Note: the PDK is modified. The flow below ran on IHP SG13G2 with a modified .lib file, in which the cells' delays, pin capacitances and power were randomly rescaled. The results are therefore not those of the original IHP SG13G2. The other PDK files (.lef, .gds, wire RC) are unchanged.

## config.mk

```make
export PLATFORM = ihp-sg13g2
export DESIGN_NAME = iir_fb
export DESIGN_NICKNAME = d
export VERILOG_FILES = /design/src/rtl/iir_pkg.sv /design/src/rtl/iir_round_sat.sv /design/src/rtl/iir_fb.sv
export SDC_FILE = /design/constraint.sdc
export NUM_CORES = 1
export LEC_CHECK = 0
export ABC_AREA = 1
export BUFFER_PORTS_ARGS = -buffer_cell sg13g2_buf_4
export CORE_MARGIN = 20
export CORE_UTILIZATION = 40
export DETAILED_ROUTE_END_ITERATION = 10
export GPL_TIMING_DRIVEN = 1
export LIB_FILES = /design/modified/sg13g2_stdcell_typ_1p20V_25C.lib
export PLACE_DENSITY_LB_ADDON = 0.12
export SYNTH_ARGS = -nofsm -noshare
export SYNTH_HDL_FRONTEND = slang
export SYNTH_SLANG_ARGS = --single-unit
```

## constraint.sdc

```tcl
create_clock -name clk -period 5.25 [get_ports clk]
set_input_delay 1.05 -clock clk [delete_from_list [all_inputs] [get_ports clk]]
set_output_delay 1.05 -clock clk [all_outputs]
set_load 0.01 [all_outputs]
```

## src/rtl/iir_pkg.sv

```systemverilog
// Shared definitions for the IIR filter stages: FSM encoding, clog2 and the
// round-half-up / saturate helpers used by both feed-forward and feedback paths.
package iir_pkg;

    typedef enum logic [1:0] {
        IDLE,
        MAC,
        RES,
        HOLD
    } fb_state_e;

    // Working width of the round/saturate helpers; every accumulator must fit.
    localparam int RS_WIDTH = 64;

    function automatic int clog2(input int value);
        int result;
        int v;
        result = 0;
        v = value - 1;
        while (v > 0) begin
            result++;
            v = v >> 1;
        end
        return result;
    endfunction

    function automatic logic signed [RS_WIDTH-1:0] round_shift(
        input logic signed [RS_WIDTH-1:0] acc,
        input int                         frac
    );
        logic signed [RS_WIDTH-1:0] half;
        half = RS_WIDTH'(1) <<< (frac - 1);
        return (acc + half) >>> frac;
    endfunction

    function automatic logic sat_ovf(
        input logic signed [RS_WIDTH-1:0] x,
        input int                         prec
    );
        logic signed [RS_WIDTH-1:0] max_v;
        logic signed [RS_WIDTH-1:0] min_v;
        max_v = (RS_WIDTH'(1) <<< (prec - 1)) - RS_WIDTH'(1);
        min_v = -(RS_WIDTH'(1) <<< (prec - 1));
        return (x > max_v) || (x < min_v);
    endfunction

    function automatic logic signed [RS_WIDTH-1:0] sat_clamp(
        input logic signed [RS_WIDTH-1:0] x,
        input int                         prec
    );
        logic signed [RS_WIDTH-1:0] max_v;
        logic signed [RS_WIDTH-1:0] min_v;
        max_v = (RS_WIDTH'(1) <<< (prec - 1)) - RS_WIDTH'(1);
        min_v = -(RS_WIDTH'(1) <<< (prec - 1));
        if (x > max_v) begin
            return max_v;
        end else if (x < min_v) begin
            return min_v;
        end
        return x;
    endfunction

    function automatic logic signed [RS_WIDTH-1:0] round_sat(
        input logic signed [RS_WIDTH-1:0] acc,
        input int                         frac,
        input int                         prec
    );
        return sat_clamp(round_shift(acc, frac), prec);
    endfunction

endpackage

```

## src/rtl/iir_round_sat.sv

```systemverilog
// Combinational round-half-toward-+inf followed by a clamp to OUT_WIDTH signed,
// with a flag marking when the clamp engaged.
module iir_round_sat
    import iir_pkg::*;
#(
    parameter int IN_WIDTH  = 26,
    parameter int OUT_WIDTH = 16,
    parameter int FRAC      = 6
) (
    input  logic signed [IN_WIDTH-1:0]  din,
    output logic signed [OUT_WIDTH-1:0] dout,
    output logic                        ovf
);

    logic signed [RS_WIDTH-1:0] din_wide;

    assign din_wide = {{(RS_WIDTH - IN_WIDTH){din[IN_WIDTH-1]}}, din};
    assign dout     = OUT_WIDTH'(round_sat(din_wide, FRAC, OUT_WIDTH));
    assign ovf      = sat_ovf(round_shift(din_wide, FRAC), OUT_WIDTH);

endmodule

```

## src/rtl/iir_fb.sv

```systemverilog
// Feedback (denominator) stage of the IIR filter: y[n] = w[n] - sum a[k]*y[n-k],
// evaluated one tap per cycle on a single shared multiply-accumulator.
module iir_fb
    import iir_pkg::*;
#(
    parameter int M           = 2,
    parameter int PRECISION   = 16,
    parameter int COEFF_WIDTH = 8,
    parameter int FRAC        = 6
) (
    input  logic                          clk,
    input  logic                          rst_n,
    input  logic                          clr,
    input  logic signed [PRECISION-1:0]   w,
    input  logic                          w_valid,
    output logic                          w_ready,
    input  logic [COEFF_WIDTH*M-1:0]      packed_a_coeffs,
    output logic signed [PRECISION-1:0]   y,
    output logic                          y_valid,
    input  logic                          y_ready,
    output logic                          busy,
    output logic                          sat
);

    localparam int ACC_WIDTH  = PRECISION + COEFF_WIDTH + clog2(M) + 1;
    localparam int PROD_WIDTH = PRECISION + COEFF_WIDTH;
    localparam int K_WIDTH    = (M > 1) ? clog2(M) : 1;
    localparam logic [K_WIDTH-1:0] K_LAST = K_WIDTH'(M - 1);

    fb_state_e                     state_q;
    fb_state_e                     state_d;
    logic signed [ACC_WIDTH-1:0]   acc;
    logic [K_WIDTH-1:0]            k;
    logic signed [COEFF_WIDTH-1:0] a_in [M];
    logic signed [COEFF_WIDTH-1:0] a_q  [M];
    logic signed [PRECISION-1:0]   yh   [M];
    logic signed [PROD_WIDTH-1:0]  prod;
    logic signed [PRECISION-1:0]   r_sat;
    logic                          r_ovf;

    // Index 0 holds a[1] and y[n-1]; the tap counter runs 0..M-1.
    for (genvar i = 0; i < M; i++) begin : g_unpack
        assign a_in[i] = packed_a_coeffs[COEFF_WIDTH*i +: COEFF_WIDTH];
    end

    assign prod    = a_q[k] * yh[k];
    assign w_ready = (state_q == IDLE);
    assign busy    = (state_q != IDLE);

    iir_round_sat #(
        .IN_WIDTH (ACC_WIDTH),
        .OUT_WIDTH(PRECISION),
        .FRAC     (FRAC)
    ) u_round_sat (
        .din (acc),
        .dout(r_sat),
        .ovf (r_ovf)
    );

    always_ff @(posedge clk or negedge rst_n) begin
        if (!rst_n) begin
            state_q <= IDLE;
        end else begin
            state_q <= state_d;
        end
    end

    always_comb begin
        state_d = state_q;
        if (clr) begin
            state_d = IDLE;
        end else begin
            case (state_q)
                IDLE:    if (w_valid) state_d = MAC;
                MAC:     if (k == K_LAST) state_d = RES;
                RES:     state_d = HOLD;
                HOLD:    if (y_ready) state_d = IDLE;
                default: state_d = IDLE;
            endcase
        end
    end

    // Clear wipes history and the sticky flag but deliberately leaves y alone.
    always_ff @(posedge clk or negedge rst_n) begin
        if (!rst_n) begin
            acc     <= '0;
            k       <= '0;
            y       <= '0;
            y_valid <= 1'b0;
            sat     <= 1'b0;
            for (int i = 0; i < M; i++) begin
                a_q[i] <= '0;
                yh[i]  <= '0;
            end
        end else if (clr) begin
            y_valid <= 1'b0;
            sat     <= 1'b0;
            for (int i = 0; i < M; i++) begin
                yh[i] <= '0;
            end
        end else begin
            case (state_q)
                IDLE: begin
                    if (w_valid) begin
                        acc <= {{(ACC_WIDTH - PRECISION - FRAC){w[PRECISION-1]}}, w, {FRAC{1'b0}}};
                        k   <= '0;
                        for (int i = 0; i < M; i++) begin
                            a_q[i] <= a_in[i];
                        end
                    end
                end
                MAC: begin
                    acc <= acc - {{(ACC_WIDTH - PROD_WIDTH){prod[PROD_WIDTH-1]}}, prod};
                    k   <= k + 1'b1;
                end
                RES: begin
                    y       <= r_sat;
                    y_valid <= 1'b1;
                    yh[0]   <= r_sat;
                    for (int i = 1; i < M; i++) begin
                        yh[i] <= yh[i-1];
                    end
                    if (r_ovf) begin
                        sat <= 1'b1;
                    end
                end
                HOLD: begin
                    if (y_ready) begin
                        y_valid <= 1'b0;
                    end
                end
                default: ;
            endcase
        end
    end

endmodule

```

## ihp-sg13g2_excerpts/config.mk

```make
# Some lines of ihp-sg13g2/config.mk
# The design's config.mk overrides what is set with ?=.
export DONT_USE_CELLS += \
sg13g2_lgcp_1 \
sg13g2_sighold \
sg13g2_slgcp_1 \
sg13g2_dfrbp_2
export MIN_ROUTING_LAYER    ?= Metal2
export MAX_ROUTING_LAYER    ?= Metal5
```

## ihp-sg13g2_excerpts/tech.lef

```lef
# Some lines of ihp-sg13g2/lef/sg13g2_tech.lef
LAYER Metal2
  TYPE ROUTING ;
  DIRECTION VERTICAL ;
  PITCH 0.48 ;
  WIDTH 0.20 ;
END Metal2
LAYER Metal3
  TYPE ROUTING ;
  DIRECTION HORIZONTAL ;
  PITCH 0.42 ;
  WIDTH 0.20 ;
END Metal3
LAYER Metal4
  TYPE ROUTING ;
  DIRECTION VERTICAL ;
  PITCH 0.48 ;
  WIDTH 0.20 ;
END Metal4
LAYER Metal5
  TYPE ROUTING ;
  DIRECTION HORIZONTAL ;
  PITCH 0.42 ;
  WIDTH 0.20 ;
END Metal5
# Some lines of ihp-sg13g2/lef/sg13g2_stdcell.lef
SITE CoreSite
  CLASS CORE ;
  SIZE 0.48 BY 3.78 ;
END CoreSite
```

## ihp-sg13g2_excerpts/setRC.tcl

```tcl
# Some lines of ihp-sg13g2/setRC.tcl
# Resistance in kohm and capacitance in pF, per um of wire. Final timing uses extracted values instead.
set_layer_rc -layer Metal2 -resistance 2.53519E-03 -capacitance 1.69121E-04
set_layer_rc -layer Metal3 -resistance 1.54329E-03 -capacitance 1.82832E-04
set_layer_rc -layer Metal4 -resistance 6.31424E-04 -capacitance 1.66454E-04
set_layer_rc -layer Metal5 -resistance 6.84051E-04 -capacitance 8.57431E-05
set_wire_rc -signal -resistance 2.07259E-03 -capacitance 1.73072E-04
set_wire_rc -clock -resistance 2.48603E-03 -capacitance 1.44812E-04
```

## ihp-sg13g2_excerpts/modified/cells.lib

```liberty
/* Modified .lib (not the original IHP SG13G2 values) */
/* An excerpt, not the whole library; the values are the modified ones that the flow read. It holds,
   for a selection of cell families, the type with the most instances after synthesis of the first
   run. Some cells of the worst setup path after layout of the first run are included. Some of that
   path's arcs have their delay table, with only the index points near the path's slews and loads.
   Of an arc's conditions, only those that set its delay on the path are kept. Further tables are
   examples, with their first few index points only. Other cells, attributes and tables are omitted.
   */
/* /design/modified/sg13g2_stdcell_typ_1p20V_25C.lib (modified) */
library (sg13g2_stdcell_typ_1p20V_25C) {
  delay_model : table_lookup;
  capacitive_load_unit (1,pf);
  leakage_power_unit : "1pW";
  time_unit : "1ns";
  voltage_unit : "1V";
  input_threshold_pct_fall : 50;
  input_threshold_pct_rise : 50;
  nom_voltage : 1.2;
  output_threshold_pct_fall : 50;
  output_threshold_pct_rise : 50;
  slew_lower_threshold_pct_fall : 20;
  slew_lower_threshold_pct_rise : 20;
  slew_upper_threshold_pct_fall : 80;
  slew_upper_threshold_pct_rise : 80;
  power_lut_template (POWER_7x7ds1) {
    variable_1 : input_transition_time;
    variable_2 : total_output_net_capacitance;
  }
  lu_table_template (TIMING_DELAY_7x7ds1) {
    variable_1 : input_net_transition;
    variable_2 : total_output_net_capacitance;
  }
  power_lut_template (passive_POWER_7x1ds1) {
    variable_1 : input_transition_time;
  }
  cell (sg13g2_a21oi_1) {
    area : 9.072;
    cell_leakage_power : 178.584;
    pin (Y) {
      direction : "output";
      function : "!((A1*A2)+B1)";
      timing () {
        related_pin : "A1";
        timing_sense : negative_unate;
        timing_type : combinational;
        cell_rise (TIMING_DELAY_7x7ds1) {
          index_1 ("0.0186, 0.0966");
          index_2 ("0.001, 0.0234");
          values ( \
            "0.0328371, 0.125092", \
            "0.0508535, 0.147813" \
          );
        }
      }
    }
    pin (A1) {
      direction : "input";
      capacitance : 0.00382768;
    }
    pin (A2) {
      direction : "input";
      capacitance : 0.00387285;
    }
    pin (B1) {
      direction : "input";
      capacitance : 0.00365543;
    }
  }
  cell (sg13g2_and2_1) {
    area : 9.072;
    cell_leakage_power : 253.202;
    pin (X) {
      direction : "output";
      function : "(A*B)";
      timing () {
        related_pin : "A";
        timing_sense : positive_unate;
        timing_type : combinational;
        cell_rise (TIMING_DELAY_7x7ds1) {
          index_1 ("0.0186, 0.0966, 0.174");
          index_2 ("0.001, 0.0234, 0.039");
          values ( \
            "0.0643086, 0.13103, 0.173421", \
            "0.0955326, 0.163198, 0.205516", \
            "0.116023, 0.184489, 0.227027" \
          );
        }
      }
    }
    pin (A) {
      direction : "input";
      capacitance : 0.00310192;
    }
    pin (B) {
      direction : "input";
      capacitance : 0.00309407;
    }
  }
  cell (sg13g2_buf_1) {
    area : 7.2576;
    cell_leakage_power : 204.086;
    pin (X) {
      direction : "output";
      function : "A";
      timing () {
        related_pin : "A";
        timing_sense : positive_unate;
        timing_type : combinational;
        cell_rise (TIMING_DELAY_7x7ds1) {
          index_1 ("0.0186, 0.0966");
          index_2 ("0.0648, 0.108");
          values ( \
            "0.156957, 0.238659", \
            "0.179989, 0.261816" \
          );
        }
      }
    }
    pin (A) {
      direction : "input";
      capacitance : 0.00303294;
    }
  }
  cell (sg13g2_dfrbpq_1) {
    area : 48.9888;
    cell_leakage_power : 862.772;
    pin (Q) {
      direction : "output";
      function : "IQ";
      timing () {
        related_pin : "CLK";
        timing_sense : non_unate;
        timing_type : rising_edge;
        cell_fall (TIMING_DELAY_7x7ds1) {
          index_1 ("0.0186, 0.0966, 0.174");
          index_2 ("0.0234, 0.039, 0.0648");
          values ( \
            "0.186115, 0.216921, 0.267765", \
            "0.219699, 0.250627, 0.301444", \
            "0.242175, 0.273069, 0.32387" \
          );
        }
      }
    }
    pin (CLK) {
      direction : "input";
      capacitance : 0.00332362;
      internal_power () {
        rise_power (passive_POWER_7x1ds1) {
          index_1 ("0.0186, 0.0966");
          values ( \
            "0.013698, 0.013219" \
          );
        }
      }
    }
    pin (D) {
      direction : "input";
      capacitance : 0.00170354;
    }
    pin (RESET_B) {
      direction : "input";
      capacitance : 0.00610399;
    }
    ff (IQ,IQN) {
      clear : "RESET_B'";
      clocked_on : "CLK";
      next_state : "D";
    }
  }
  cell (sg13g2_inv_1) {
    area : 5.4432;
    cell_leakage_power : 105.215;
    pin (Y) {
      direction : "output";
      function : "!(A)";
    }
    pin (A) {
      direction : "input";
      capacitance : 0.0030395;
    }
  }
  cell (sg13g2_inv_4) {
    area : 10.8864;
    pin (Y) {
      direction : "output";
      function : "!(A)";
      timing () {
        related_pin : "A";
        timing_sense : negative_unate;
        timing_type : combinational;
        cell_rise (TIMING_DELAY_7x7ds1) {
          index_1 ("0.0966, 0.174");
          index_2 ("0.001, 0.0936");
          values ( \
            "0.0201929, 0.0824356", \
            "0.0246811, 0.104221" \
          );
        }
      }
    }
    pin (A) {
      direction : "input";
      capacitance : 0.0118944;
    }
  }
  cell (sg13g2_mux2_1) {
    area : 18.144;
    cell_leakage_power : 416.313;
    pin (X) {
      direction : "output";
      function : "(!S*A0)+(S*A1)";
      timing () {
        related_pin : "A0";
        timing_sense : positive_unate;
        timing_type : combinational;
        cell_rise (TIMING_DELAY_7x7ds1) {
          index_1 ("0.0186, 0.0966");
          index_2 ("0.001, 0.0234");
          values ( \
            "0.0598771, 0.1134", \
            "0.0867929, 0.140568" \
          );
        }
      }
    }
    pin (A0) {
      direction : "input";
      capacitance : 0.00314202;
    }
    pin (A1) {
      direction : "input";
      capacitance : 0.00325961;
    }
    pin (S) {
      direction : "input";
      capacitance : 0.00570685;
    }
  }
  cell (sg13g2_nand2_1) {
    area : 7.2576;
    cell_leakage_power : 199.052;
    pin (Y) {
      direction : "output";
      function : "!(A*B)";
      timing () {
        related_pin : "A";
        timing_sense : negative_unate;
        timing_type : combinational;
        cell_rise (TIMING_DELAY_7x7ds1) {
          index_1 ("0.0186, 0.0966");
          index_2 ("0.001, 0.0234, 0.039");
          values ( \
            "0.0249898, 0.0955463, 0.143106", \
            "0.0480762, 0.142464, 0.19172" \
          );
        }
      }
    }
    pin (A) {
      direction : "input";
      capacitance : 0.00303023;
    }
    pin (B) {
      direction : "input";
      capacitance : 0.00312703;
    }
  }
  cell (sg13g2_nor2_1) {
    area : 7.2576;
    cell_leakage_power : 111.117;
    pin (Y) {
      direction : "output";
      function : "!(A+B)";
      internal_power () {
        related_pin : "B";
        rise_power (POWER_7x7ds1) {
          index_1 ("0.0186, 0.0966, 0.174");
          index_2 ("0.001, 0.0234");
          values ( \
            "0.00242614, 0.00287993", \
            "0.00233554, 0.00260482", \
            "0.0025029, 0.0025808" \
          );
        }
      }
    }
    pin (A) {
      direction : "input";
      capacitance : 0.00364882;
    }
    pin (B) {
      direction : "input";
      capacitance : 0.00350287;
    }
  }
  cell (sg13g2_nor3_2) {
    area : 16.3296;
    pin (Y) {
      direction : "output";
      function : "!(A+B+C)";
      timing () {
        related_pin : "A";
        timing_sense : negative_unate;
        timing_type : combinational;
        cell_rise (TIMING_DELAY_7x7ds1) {
          index_1 ("0.0186, 0.0966");
          index_2 ("0.001, 0.0468");
          values ( \
            "0.0446851, 0.175688", \
            "0.0607299, 0.193197" \
          );
        }
      }
    }
    pin (A) {
      direction : "input";
      capacitance : 0.00691163;
    }
    pin (B) {
      direction : "input";
      capacitance : 0.00690216;
    }
    pin (C) {
      direction : "input";
      capacitance : 0.00668622;
    }
  }
  cell (sg13g2_o21ai_1) {
    area : 9.072;
    cell_leakage_power : 183.628;
    pin (Y) {
      direction : "output";
      function : "!((A1+A2)*B1)";
      timing () {
        related_pin : "A1";
        timing_sense : negative_unate;
        timing_type : combinational;
        cell_rise (TIMING_DELAY_7x7ds1) {
          index_1 ("0.0186, 0.0966");
          index_2 ("0.001, 0.0234, 0.039");
          values ( \
            "0.082215, 0.275061, 0.40711", \
            "0.117278, 0.314919, 0.447317" \
          );
        }
      }
    }
    pin (A1) {
      direction : "input";
      capacitance : 0.00350641;
    }
    pin (A2) {
      direction : "input";
      capacitance : 0.00347422;
    }
    pin (B1) {
      direction : "input";
      capacitance : 0.00333802;
    }
  }
  cell (sg13g2_or2_1) {
    area : 9.072;
    cell_leakage_power : 159.704;
    pin (X) {
      direction : "output";
      function : "(A+B)";
      timing () {
        related_pin : "A";
        timing_sense : positive_unate;
        timing_type : combinational;
        cell_rise (TIMING_DELAY_7x7ds1) {
          index_1 ("0.0186, 0.0966, 0.174");
          index_2 ("0.001, 0.0234");
          values ( \
            "0.0462207, 0.10032", \
            "0.0766949, 0.131223", \
            "0.0963475, 0.151588" \
          );
        }
      }
    }
    pin (A) {
      direction : "input";
      capacitance : 0.00229594;
    }
    pin (B) {
      direction : "input";
      capacitance : 0.00213632;
    }
  }
  cell (sg13g2_xnor2_1) {
    area : 14.5152;
    cell_leakage_power : 354.476;
    pin (Y) {
      direction : "output";
      function : "!(A^B)";
      timing () {
        related_pin : "A";
        timing_sense : non_unate;
        timing_type : combinational;
        cell_rise (TIMING_DELAY_7x7ds1) {
          index_1 ("0.0186, 0.0966");
          index_2 ("0.001, 0.0234");
          values ( \
            "0.0359014, 0.123034", \
            "0.0540789, 0.144265" \
          );
        }
      }
      internal_power () {
        related_pin : "B";
        rise_power (POWER_7x7ds1) {
          index_1 ("0.0186, 0.0966, 0.174");
          index_2 ("0.001, 0.0234, 0.039");
          values ( \
            "0.0134434, 0.0133875, 0.0130825", \
            "0.0128735, 0.01314, 0.0130752", \
            "0.012883, 0.0131635, 0.0130706" \
          );
        }
      }
    }
    pin (A) {
      direction : "input";
      capacitance : 0.00624019;
    }
    pin (B) {
      direction : "input";
      capacitance : 0.00564802;
    }
  }
  cell (sg13g2_xor2_1) {
    area : 14.5152;
    pin (X) {
      direction : "output";
      function : "(A^B)";
      timing () {
        related_pin : "B";
        timing_sense : positive_unate;
        timing_type : combinational;
        when : "!A";
        cell_rise (TIMING_DELAY_7x7ds1) {
          index_1 ("0.0186, 0.0966, 0.174");
          index_2 ("0.001, 0.0234");
          values ( \
            "0.0494068, 0.134209", \
            "0.0700762, 0.156312", \
            "0.0841289, 0.170415" \
          );
        }
      }
    }
    pin (A) {
      direction : "input";
      capacitance : 0.00637725;
    }
    pin (B) {
      direction : "input";
      capacitance : 0.00570053;
    }
  }
}
```

# results with the modified .lib
The excerpt's cells in the synthesized netlist of the first run --
Instances and area:
- nor2_1 | count 313, area 2271.6 um2
- inv_1 | count 282, area 1535.0 um2
- xnor2_1 | count 217, area 3149.8 um2
- a21oi_1 | count 167, area 1515.0 um2
- dfrbpq_1 | count 95, area 4653.9 um2
- xor2_1 | count 42, area 609.6 um2
- nor3_2 | count 27, area 440.9 um2
- buf_1 | count 27, area 196.0 um2
- nand2_1 | count 20, area 145.2 um2
- mux2_1 | count 9, area 163.3 um2
- and2_1 | count 6, area 54.4 um2
- inv_4 | count 2, area 21.8 um2
- o21ai_1 | count 2, area 18.1 um2
- or2_1 | count 1, area 9.1 um2
- types not in the excerpt (18) | count 411, area 4429.3 um2
- total | count 1621, area 19213.0 um2

Worst setup path after layout of the first run, arc by arc --
Loads are pin plus wire capacitance. Wire resistance can move a delay away from a plain table lookup.
Launch: kind reg-to-reg, clock arrival at the launching flip-flop 0.2202 ns
Arc by arc:
- dfrbpq_1 | pins CLK->Q, transitions rise->fall, wire delay to the input 0.0000 ns, input slew 0.0193 ns, load 0.0520 pF, cell delay 0.2424 ns, arrival at the output 0.4626 ns
- inv_4 | pins A->Y, transitions fall->rise, wire delay to the input 0.0007 ns, input slew 0.1455 ns, load 0.0407 pF, cell delay 0.0543 ns, arrival at the output 0.5175 ns
- buf_1 | pins A->X, transitions rise->rise, wire delay to the input 0.0001 ns, input slew 0.0450 ns, load 0.0669 pF, cell delay 0.1677 ns, arrival at the output 0.6853 ns
- nor2_2 | pins A->Y, transitions rise->fall, wire delay to the input 0.0016 ns, input slew 0.1878 ns, load 0.0038 pF, cell delay 0.0461 ns, arrival at the output 0.7330 ns
- nor2_1 | pins B->Y, transitions fall->rise, wire delay to the input 0.0000 ns, input slew 0.0295 ns, load 0.0685 pF, cell delay 0.2749 ns, arrival at the output 1.0079 ns
- nor2_1 | pins A->Y, transitions rise->fall, wire delay to the input 0.0035 ns, input slew 0.3632 ns, load 0.0113 pF, cell delay 0.0960 ns, arrival at the output 1.1074 ns
- xnor2_1 | pins A->Y, transitions fall->rise, wire delay to the input 0.0000 ns, input slew 0.0671 ns, load 0.0114 pF, cell delay 0.0885 ns, arrival at the output 1.1960 ns
- xnor2_1 | pins B->Y, transitions rise->rise, wire delay to the input 0.0001 ns, input slew 0.0820 ns, load 0.0102 pF, cell delay 0.0841 ns, arrival at the output 1.2801 ns
- xnor2_1 | pins A->Y, transitions rise->rise, wire delay to the input 0.0000 ns, input slew 0.0767 ns, load 0.0115 pF, cell delay 0.0914 ns, arrival at the output 1.3716 ns
- xor2_1 | pins B->X, transitions rise->rise, wire delay to the input 0.0001 ns, input slew 0.0838 ns, load 0.0093 pF, cell delay 0.0987 ns, arrival at the output 1.4704 ns
- xnor2_1 | pins B->Y, transitions rise->rise, wire delay to the input 0.0001 ns, input slew 0.0686 ns, load 0.0153 pF, cell delay 0.1012 ns, arrival at the output 1.5716 ns
- xor2_1 | pins B->X, transitions rise->rise, wire delay to the input 0.0002 ns, input slew 0.1017 ns, load 0.0143 pF, cell delay 0.1222 ns, arrival at the output 1.6941 ns
- [... 14 more ...]
- xnor2_1 | pins B->Y, transitions rise->fall, wire delay to the input 0.0005 ns, input slew 0.1567 ns, load 0.0150 pF, cell delay 0.1012 ns, arrival at the output 2.6880 ns
- nor3_2 | pins A->Y, transitions fall->rise, wire delay to the input 0.0001 ns, input slew 0.0725 ns, load 0.0084 pF, cell delay 0.0770 ns, arrival at the output 2.7652 ns
- nor2b_2 | pins A->Y, transitions rise->fall, wire delay to the input 0.0001 ns, input slew 0.0565 ns, load 0.0129 pF, cell delay 0.0302 ns, arrival at the output 2.7955 ns
- nor3_2 | pins C->Y, transitions fall->rise, wire delay to the input 0.0001 ns, input slew 0.0233 ns, load 0.0092 pF, cell delay 0.0543 ns, arrival at the output 2.8499 ns
- nor2b_2 | pins A->Y, transitions rise->fall, wire delay to the input 0.0001 ns, input slew 0.0595 ns, load 0.0111 pF, cell delay 0.0292 ns, arrival at the output 2.8792 ns
- nor3_2 | pins C->Y, transitions fall->rise, wire delay to the input 0.0001 ns, input slew 0.0220 ns, load 0.0119 pF, cell delay 0.0618 ns, arrival at the output 2.9410 ns
- nor2b_2 | pins A->Y, transitions rise->fall, wire delay to the input 0.0001 ns, input slew 0.0687 ns, load 0.0188 pF, cell delay 0.0389 ns, arrival at the output 2.9800 ns
- nor3_2 | pins C->Y, transitions fall->rise, wire delay to the input 0.0002 ns, input slew 0.0289 ns, load 0.0087 pF, cell delay 0.0540 ns, arrival at the output 3.0342 ns
- nor3_1 | pins C->Y, transitions rise->fall, wire delay to the input 0.0001 ns, input slew 0.0568 ns, load 0.0074 pF, cell delay 0.0338 ns, arrival at the output 3.0680 ns
- nor3_2 | pins B->Y, transitions fall->rise, wire delay to the input 0.0000 ns, input slew 0.0290 ns, load 0.0076 pF, cell delay 0.0624 ns, arrival at the output 3.1304 ns
- nor2b_2 | pins A->Y, transitions rise->fall, wire delay to the input 0.0000 ns, input slew 0.0554 ns, load 0.0087 pF, cell delay 0.0260 ns, arrival at the output 3.1564 ns
- nor2b_2 | pins A->Y, transitions fall->rise, wire delay to the input 0.0001 ns, input slew 0.0203 ns, load 0.0026 pF, cell delay 0.0229 ns, arrival at the output 3.1795 ns
End of the path: data arrival time 3.1795 ns, required time 5.3703 ns, setup slack 2.1908 ns

# results with the modified .lib
==> results of run 1 <==
## how the worst max path moves through the flow
stage	startpoint	endpoint	cells past startpoint
final	k	acc[25]	37
after global routing	k	acc[24]	42
after CTS	k	acc[25]	40
after detailed placement	k	acc[25]	40
after global placement	k	acc[25]	40
after floorplan	k	acc[25]	43
## flip-flops by register name, indices dropped and copies added (netlist names)
register / count
state_q: 2
y: 16
acc: 26
yh: 32
k: 1
y_valid: 1
a_q: 16
sat: 1
## metrics by stage
step	util (%)	hold slack, ns	worst slack (ns)	instance area [sq um]
global placement	42.1	0.242	2.27	19900
global route	43.7	0.264	1.89	20600
finish	43.7	0.247	2.19	20600
CTS	43.7	0.248	2.17	20600
detailed placement	42.1	0.245	2.20	19900
floorplan	-	0.232	2.80	19200
## cells in the final DEF, fill, tap and decap left out, drive strengths merged
| master | Yosys | final |
|---|---|---|
| a21oi | 189 | 189 |
| nand2b | 2 | 2 |
| a21o | 7 | 7 |
| nor2 | 369 | 369 |
| o21ai | 2 | 2 |
| xor2 | 42 | 42 |
| and3 | 1 | 1 |
| inv | 288 | 288 |
| nor4 | 3 | 3 |
| xnor2 | 217 | 217 |
| nand2 | 20 | 20 |
| mux2 | 9 | 9 |
| a22oi | 40 | 40 |
| buf | 51 | 140 |
| nor3 | 89 | 89 |
| nor2b | 188 | 188 |
| or2 | 1 | 1 |
| dfrbpq | 95 | 95 |
| a221oi | 2 | 2 |
| and2 | 6 | 6 |
## per-layer routing
layer | GRT usage (%) | share of wire [%] | vias to the layer above
Metal1 | - | - | 5233
Metal5 | 0 | 0 | -
Metal3 | 11.4 | 41 | 92
Metal4 | 0.0195 | 1.5 | 0
Metal2 | 19.1 | 57 | 4138
## layout make-up
cell class	count	area, sq um	area share, %
Inverter	288	1590	7.69
Multi-Input combinational cell	1187	12300	59.8
Clock buffer	18	758	3.68
Sequential cell	95	4650	22.6
Timing Repair Buffer	122	1290	6.26
## worst register-to-register path: cells and delay by family, from the launching register on
kind	cells	stage delay, ns
and+or+nand+nor	23	1.30
xor gates and xnor gates	11	1.11
DFF	1	0.24
buffers and inverters	2	0.22
AOI/OAI and AO/OA	1	0.06
## cells by family (layout without fill, tap and decap cells)
| kind of cell | count (synthesis) | count (layout) | synth area share (%) |
|---|---|---|---|
| compound gates | 240 | 240 | 12.5 |
| xor+xnor | 259 | 259 | 19.6 |
| buf+inv | 339 | 428 | 11.5 |
| flops | 95 | 95 | 24.2 |
| mux | 9 | 9 | 0.850 |
| simple gates | 679 | 679 | 31.3 |
==> flow_summary.toml, run 1 <==
[run_status]
outcome = "finished with violations"
violations = "fanout limit"

[final_layout]
layout-drive-gt1-share_pct = 13.0
stdcell_count = 1710
antenna_cells = 0
layout.nets = 1748
fill_cells = 3062
area_growth_pct = 7.37

[clock_network]
cts_sinks = 95
cts_buffers = 17
cts-root-buf = "buf_8"
htree_num_levels = 4
clk_pin_slew_ns = 0.02
cts_buffer_depth = 2
cts_resized = 0
insertion_delay_ns = 0.22
cts_tree = "done"
cts_setup_buffers = 0
hold_buffers = 0

[synth]
netlist_top_cells_count = "313 x nor2_1, 282 x inv_1, 217 x xnor2_1"
ys.flop_type = "dfrbpq_1"
synthDistinctLibCells = 32
syn_nets = 1658
synth_top_cell_by_area = "dfrbpq_1"
syn-instance-count = 1621
yosys.area.top_type_share_pct = 24.2
synthTopCellsByArea = "dfrbpq_1 24%, xnor2_1 16%, nor2_1 12%"
synth_seq_cells = 95
seq_area_frac_synth_pct = 24.2
yosysMostFrequentCell = "nor2_1"
avgSynthCellArea_sq_um = 11.9
synth_area_sq_um = 19200
yosysWarningCount = 1

[critical_path]
crit_fanout = 8
crit_top_cell = "nor2b_2"
required_ns = 5.37
r2r.worst_path.cells = 37
cp_slowest_stage_delay_ns = 0.27
end_kind = "flop"
cpLargestDelayFamily = "simple AND/OR/NAND/NOR gates"
r2r-start = "k"
crit_type = "flop to flop"
cp.arrival_ns = 3.18
r2r-end = "acc[25]"
crit_slowest_cell = "nor2_1"
reg2reg_slack_ns = 2.19
path_buf_inv = 2
cp-start-kind = "flop"

[die]
die_w_um = 259
initial_utilization_pct = 40.7
dieArea_sq_um = 67200
ios = 57
tap-cell-count = 0
design.core.area_sq_um = 47200
dieHeight_um = 259
fp-row-count = 57

[placement]
gp_congestion = 0.485
dp_hpwl_um = 30900
port_buffers = 56
placed_cells = 1692

[global_route]
grt_pass1_vias = 9621
antenna_found_initial = 0
grt_max_degree = 17
grt_pass1_wl_um = 59700
grt.total_usage_pct = 7.42
overflow = 0

[detailed_routing]
metal2_length_um = 21000
drc_errors = 0
drtIter0Drc = 344
first_pass_iters = 4
vias = 9463
wl_metal4_um = 567
route.metal3.wl_um = 15100
ant_nets = 0
vias_per_cell = 5.53
post_drt_wl_per_cell_um = 21.5
drt-total-wl_um = 36700

[sta]
setup_tns_ns = 0
fmax_mhz = 327
period_minus_slack_ns = 3.06
post-route-period-util_pct = 58.3
slew_headroom_pct = 85.5
drv_fanout = 1
maxSlewViolCount = 0
grt_setup_unrepaired = "no"
finalSetupViolations = 0
tightest_slew_ns = 0.363
skew_ns = 0.00607
finalHoldViolCount = 0

[hold_path]
min_to = "acc[2]"
holdCritStartpoint = "acc[2]"
min_delay_path_depth = 2
worstHoldPathType = "flop to flop"

[flow_run]
cap_violations = 0
Power of run 1 is left out: the tool's default activity adds up to more than one toggle a clock period on the data nets, which glitch-free logic cannot reach.
==> inputs of run 2 (changes only) <==
- clock period: 5.25 -> 3.1 ns (I/O delays scaled with it)
# results with the modified .lib
==> run 2 against run 1 <==
- the flow still finishes with violations (fanout limit)
- first-iteration DRC count fell by 2.0%
- sequential share of layout area fell by 0.26 points
- critical path depth rose by 6
- global-route usage fell by 0.068 points
- clock skew rose by 0.0045 ns
- die area did not move
- final area rose by 1.2%
- largest cell class unchanged
- highest routed layer unchanged
==> flow_summary.toml, run 2 (synthesis results as in run 1) <==
[run_status]
outcome = "finished with violations"
violations = "fanout limit"

[global_route]
antenna_found_initial = 0
grt_pass1_wl_um = 59200
grt.total_usage_pct = 7.35
grt_pass1_vias = 9777
grt_max_degree = 17
overflow = 0

[clock_network]
cts_tree = "done"
cts_sinks = 95
cts-root-buf = "buf_8"
cts_buffer_depth = 2
htree_num_levels = 4
clk_pin_slew_ns = 0.02
insertion_delay_ns = 0.23
cts_buffers = 17

[sta]
fmax_mhz = 354
setup_tns_ns = 0
post-route-period-util_pct = 91.1
grt_setup_unrepaired = "no"
skew_ns = 0.0105
finalHoldViolCount = 0
period_minus_slack_ns = 2.82
drv_fanout = 1
tightest_slew_ns = 0.374
finalSetupViolations = 0
slew_headroom_pct = 85.1
maxSlewViolCount = 0

[detailed_routing]
route.metal3.wl_um = 15100
first_pass_iters = 6
drc_errors = 0
vias_per_cell = 5.49
ant_nets = 0
wl_metal4_um = 765
metal2_length_um = 20700
drt-total-wl_um = 36500
drtIter0Drc = 337
post_drt_wl_per_cell_um = 21.1
vias = 9517

[die]
die_w_um = 259
tap-cell-count = 0
initial_utilization_pct = 40.7
dieArea_sq_um = 67200
fp-row-count = 57
design.core.area_sq_um = 47200
ios = 57
dieHeight_um = 259

[final_layout]
final_common_cell = "nor2_1"
layout-drive-gt1-share_pct = 13.8
antenna_cells = 0
top_regs = "yh (32), acc (26)"
regMostFlops = "yh"
largest_reg_flops = 32
stdcell_count = 1733
area_growth_pct = 8.67
final_cell_mix = "309 x nor2_1, 282 x inv_1, 217 x xnor2_1, 165 x a21oi_1, 154 x nor2b_1"
layout.nets = 1771
fill_cells = 3040

[critical_path]
end_kind = "flop"
reg2reg_slack_ns = 0.28
crit_fanout = 8
cp_slowest_stage_delay_ns = 0.20
cp-start-kind = "flop"
crit_slowest_cell = "dfrbpq_2"
required_ns = 3.22
cp.arrival_ns = 2.94
r2r.worst_path.cells = 43
r2r-start = "k"
crit_type = "flop to flop"
crit_top_cell = "nor2_2"
r2r-end = "acc[21]"

[hold_path]
worstHoldPathType = "flop to flop"
holdCritStartpoint = "acc[3]"
min_delay_path_depth = 2
min_to = "acc[3]"

[placement]
port_buffers = 56
gp_congestion = 0.484
placed_cells = 1700
dp_hpwl_um = 30600

[flow_run]
cap_violations = 0
## run 2: cell count changes in the layout (fill, tap and decap cells not counted), moves of 2 or more
cell and delta:
a21oi_2 +2, buf_2 +8, nor2_1 -4, buf_8 +2
a21oi_1 -2, buf_1 +12, nor2_2 +4
## run 2: area by class of cell
cell class	instances	area, sq um	area share (%)
clock buffers	18	758	3.63
inverters	288	1590	7.59
multi-input cells	1187	12400	59.2
flip-flops and latches	95	4660	22.3
repair buffers	145	1510	7.25
## run 2: per-stage QoR
stage	utilization [%]	setup WS, ns	hold slack (ns)	area, sq um
floorplan	-	0.647	0.232	19200
CTS	43.9	0.143	0.247	20700
global route	44.3	0.00177	0.256	20900
detailed placement	42.3	0.145	0.242	20000
global placement	42.3	0.174	0.243	20000
finish	44.3	0.276	0.244	20900
## run 2: worst max-delay path by stage
stage	from	end	slack [ns]	depth (start not counted)
final	k	acc[21]	0.28	43
after global routing	k	acc[21]	0.002	40
after CTS	k	acc[21]	0.14	40
after detailed placement	k	acc[21]	0.15	40
after global placement	k	acc[21]	0.17	41
after floorplan	k	acc[25]	0.65	43
## run 2: worst max-delay path: cells and delay by family (launching register included)
family          cells  cell delay [ns]
simple gates       23             1.17
flops               1             0.20
xor+xnor            6             0.62
compound gates      8             0.50
buf+inv             6             0.23
## run 2: per-layer routing
layer	up-vias	share of wire (%)	global-route usage (%)
Metal3	121	41	11.5
Metal4	0	2.1	0
Metal2	4127	57	18.7
Metal5	-	0	0
Metal1	5269	-	-
## run 2: repair_timing
action,CTS,global route
setup buffers,0,15
hold buffers,0,0
endpoints found under the setup margin,0,7
gates resized for setup,0,11
hold endpoints to repair,0,0
Power of run 2 is left out for the same reason.
==> inputs of run 3 (changes only) <==
- SLEW_MARGIN: not set -> 20
- clock period: 3.1 -> 2.9 ns (I/O delays scaled with it)
# results with the modified .lib
==> run 3 against run 2 <==
- the run still ends with fanout limit unresolved
- clock skew grew 0.00077 ns
- critical path type unchanged
- global-route usage about the same
- sequential share of layout area is 1.1 points lower
- register-to-register slack worse by 0.16 ns
- highest routed layer is now Metal5
- fmax grew 1.4%
- wire length up 3.0%
==> flow_summary.toml, run 3 (synthesis results as in run 1) <==
[die]
dieHeight_um = 259
tap-cell-count = 0
die_w_um = 259
initial_utilization_pct = 40.7
design.core.area_sq_um = 47200
fp-row-count = 57
dieArea_sq_um = 67200
ios = 57

[critical_path]
end_kind = "flop"
cp-start-kind = "flop"
crit_slowest_cell = "dfrbpq_2"
cp.arrival_ns = 2.90
crit_fanout = 7
cp_slowest_stage_delay_ns = 0.19
crit_top_cell = "nor2b_2"
crit_type = "flop to flop"
required_ns = 3.02

[final_layout]
final_cell_mix = "294 x nor2_1, 280 x inv_1, 217 x xnor2_1, 162 x a21oi_1, 144 x nor2b_1"
final_common_cell = "nor2_1"
layout-drive-gt1-share_pct = 17.1
regMostFlops = "yh"
largest_reg_flops = 32
top_regs = "yh (32), acc (26)"
antenna_cells = 0
layout.nets = 1861
area_growth_pct = 14.1

[placement]
dp_hpwl_um = 30600
post-place-ws_ns = -0.0749
port_buffers = 56
gp_congestion = 0.485

[clock_network]
cts_buffer_depth = 2
cts_tree = "done"
cts-root-buf = "buf_8"
cts_sinks = 95
clk_pin_slew_ns = 0.02
insertion_delay_ns = 0.23
cts_buffers = 17
htree_num_levels = 4

[sta]
setup_tns_ns = 0
drv_fanout = 1
fmax_mhz = 359
finalHoldViolCount = 0
slew_headroom_pct = 82.8
grt_setup_unrepaired = "yes"
post-route-period-util_pct = 96.1
tightest_slew_ns = 0.433
maxSlewViolCount = 0
finalSetupViolations = 0
skew_ns = 0.0113
period_minus_slack_ns = 2.79
fin_ws_ns = 0.114

[hold_path]
worstHoldPathType = "flop to flop"

[detailed_routing]
drt-total-wl_um = 37600
ant_nets = 0
post_drt_wl_per_cell_um = 20.6
route.metal3.wl_um = 15700
wl_metal4_um = 361
first_pass_iters = 6
drtIter0Drc = 337
metal2_length_um = 21600
vias = 9777
vias_per_cell = 5.36
drc_errors = 0

[flow_run]
cap_violations = 0

[global_route]
grt_max_degree = 17
grt_pass1_vias = 9629
grt.total_usage_pct = 7.30
grt_pass1_wl_um = 58700
antenna_found_initial = 0
overflow = 0

[run_status]
violations = "fanout limit"
outcome = "finished with violations"
==> run 3: stage by stage <==
| stage | instance area, sq um | hold slack, ns | cells | util [%] |
|---|---|---|---|---|
| after floorplan | 19200 | 0.232 | 1621 | - |
| after global placement | 20100 | 0.244 | 1724 | 42.7 |
| after detailed placement | 20100 | 0.243 | 1724 | 42.7 |
| after CTS | 20900 | 0.241 | 1745 | 44.3 |
| after global routing | 21900 | 0.253 | 1823 | 46.5 |
| final | 21900 | 0.245 | 1823 | 46.5 |
==> run 3: final timing paths <==
kind                       startpoint       to  slack [ns]  depth (start not counted)
setup / recovery                    k  acc[24]        0.11                         48
hold / removal                 acc[2]   acc[2]        0.24                          2
setup reg to reg                    k  acc[24]        0.11                         48
hold reg to reg                acc[2]   acc[2]        0.24                          2
max in group asynchronous       rst_n     y[4]        1.78                          4
min in group asynchronous       rst_n   acc[2]        0.53                          1
==> run 3: layout make-up <==
| cell class | instances | area, sq um |
|---|---|---|
| inverters | 288 | 1590 |
| flip-flops and latches | 95 | 4660 |
| fillers | 3028 | 25200 |
| clock buffers | 18 | 758 |
| multi-input cells | 1187 | 12500 |
| repair buffers | 235 | 2400 |
==> run 3: worst max-delay path: cells and delay by family (launching register included) <==
kind | cells | cell delay, ns
xor gates and xnor gates | 6 | 0.50
and+or+nand+nor | 30 | 1.29
AOI/OAI and AO/OA | 4 | 0.23
buffers and inverters | 8 | 0.45
DFF | 1 | 0.19
==> run 3: layer usage <==
metal	vias to the layer above	GRT usage (%)	share of wire (%)
Metal1	5447	-	-
Metal2	4257	18.3	57
Metal3	71	11.6	42
Metal4	2	0	0.96
Metal5	-	0	0.027
==> run 3: what timing repair did <==
action	4_1_cts	5_1_grt
endpoints found under the setup margin	2	9
gates resized for setup	1	81
hold buffers	0	0
pin swaps	1	69
setup buffers	3	78
Power of run 3 is left out for the same reason.
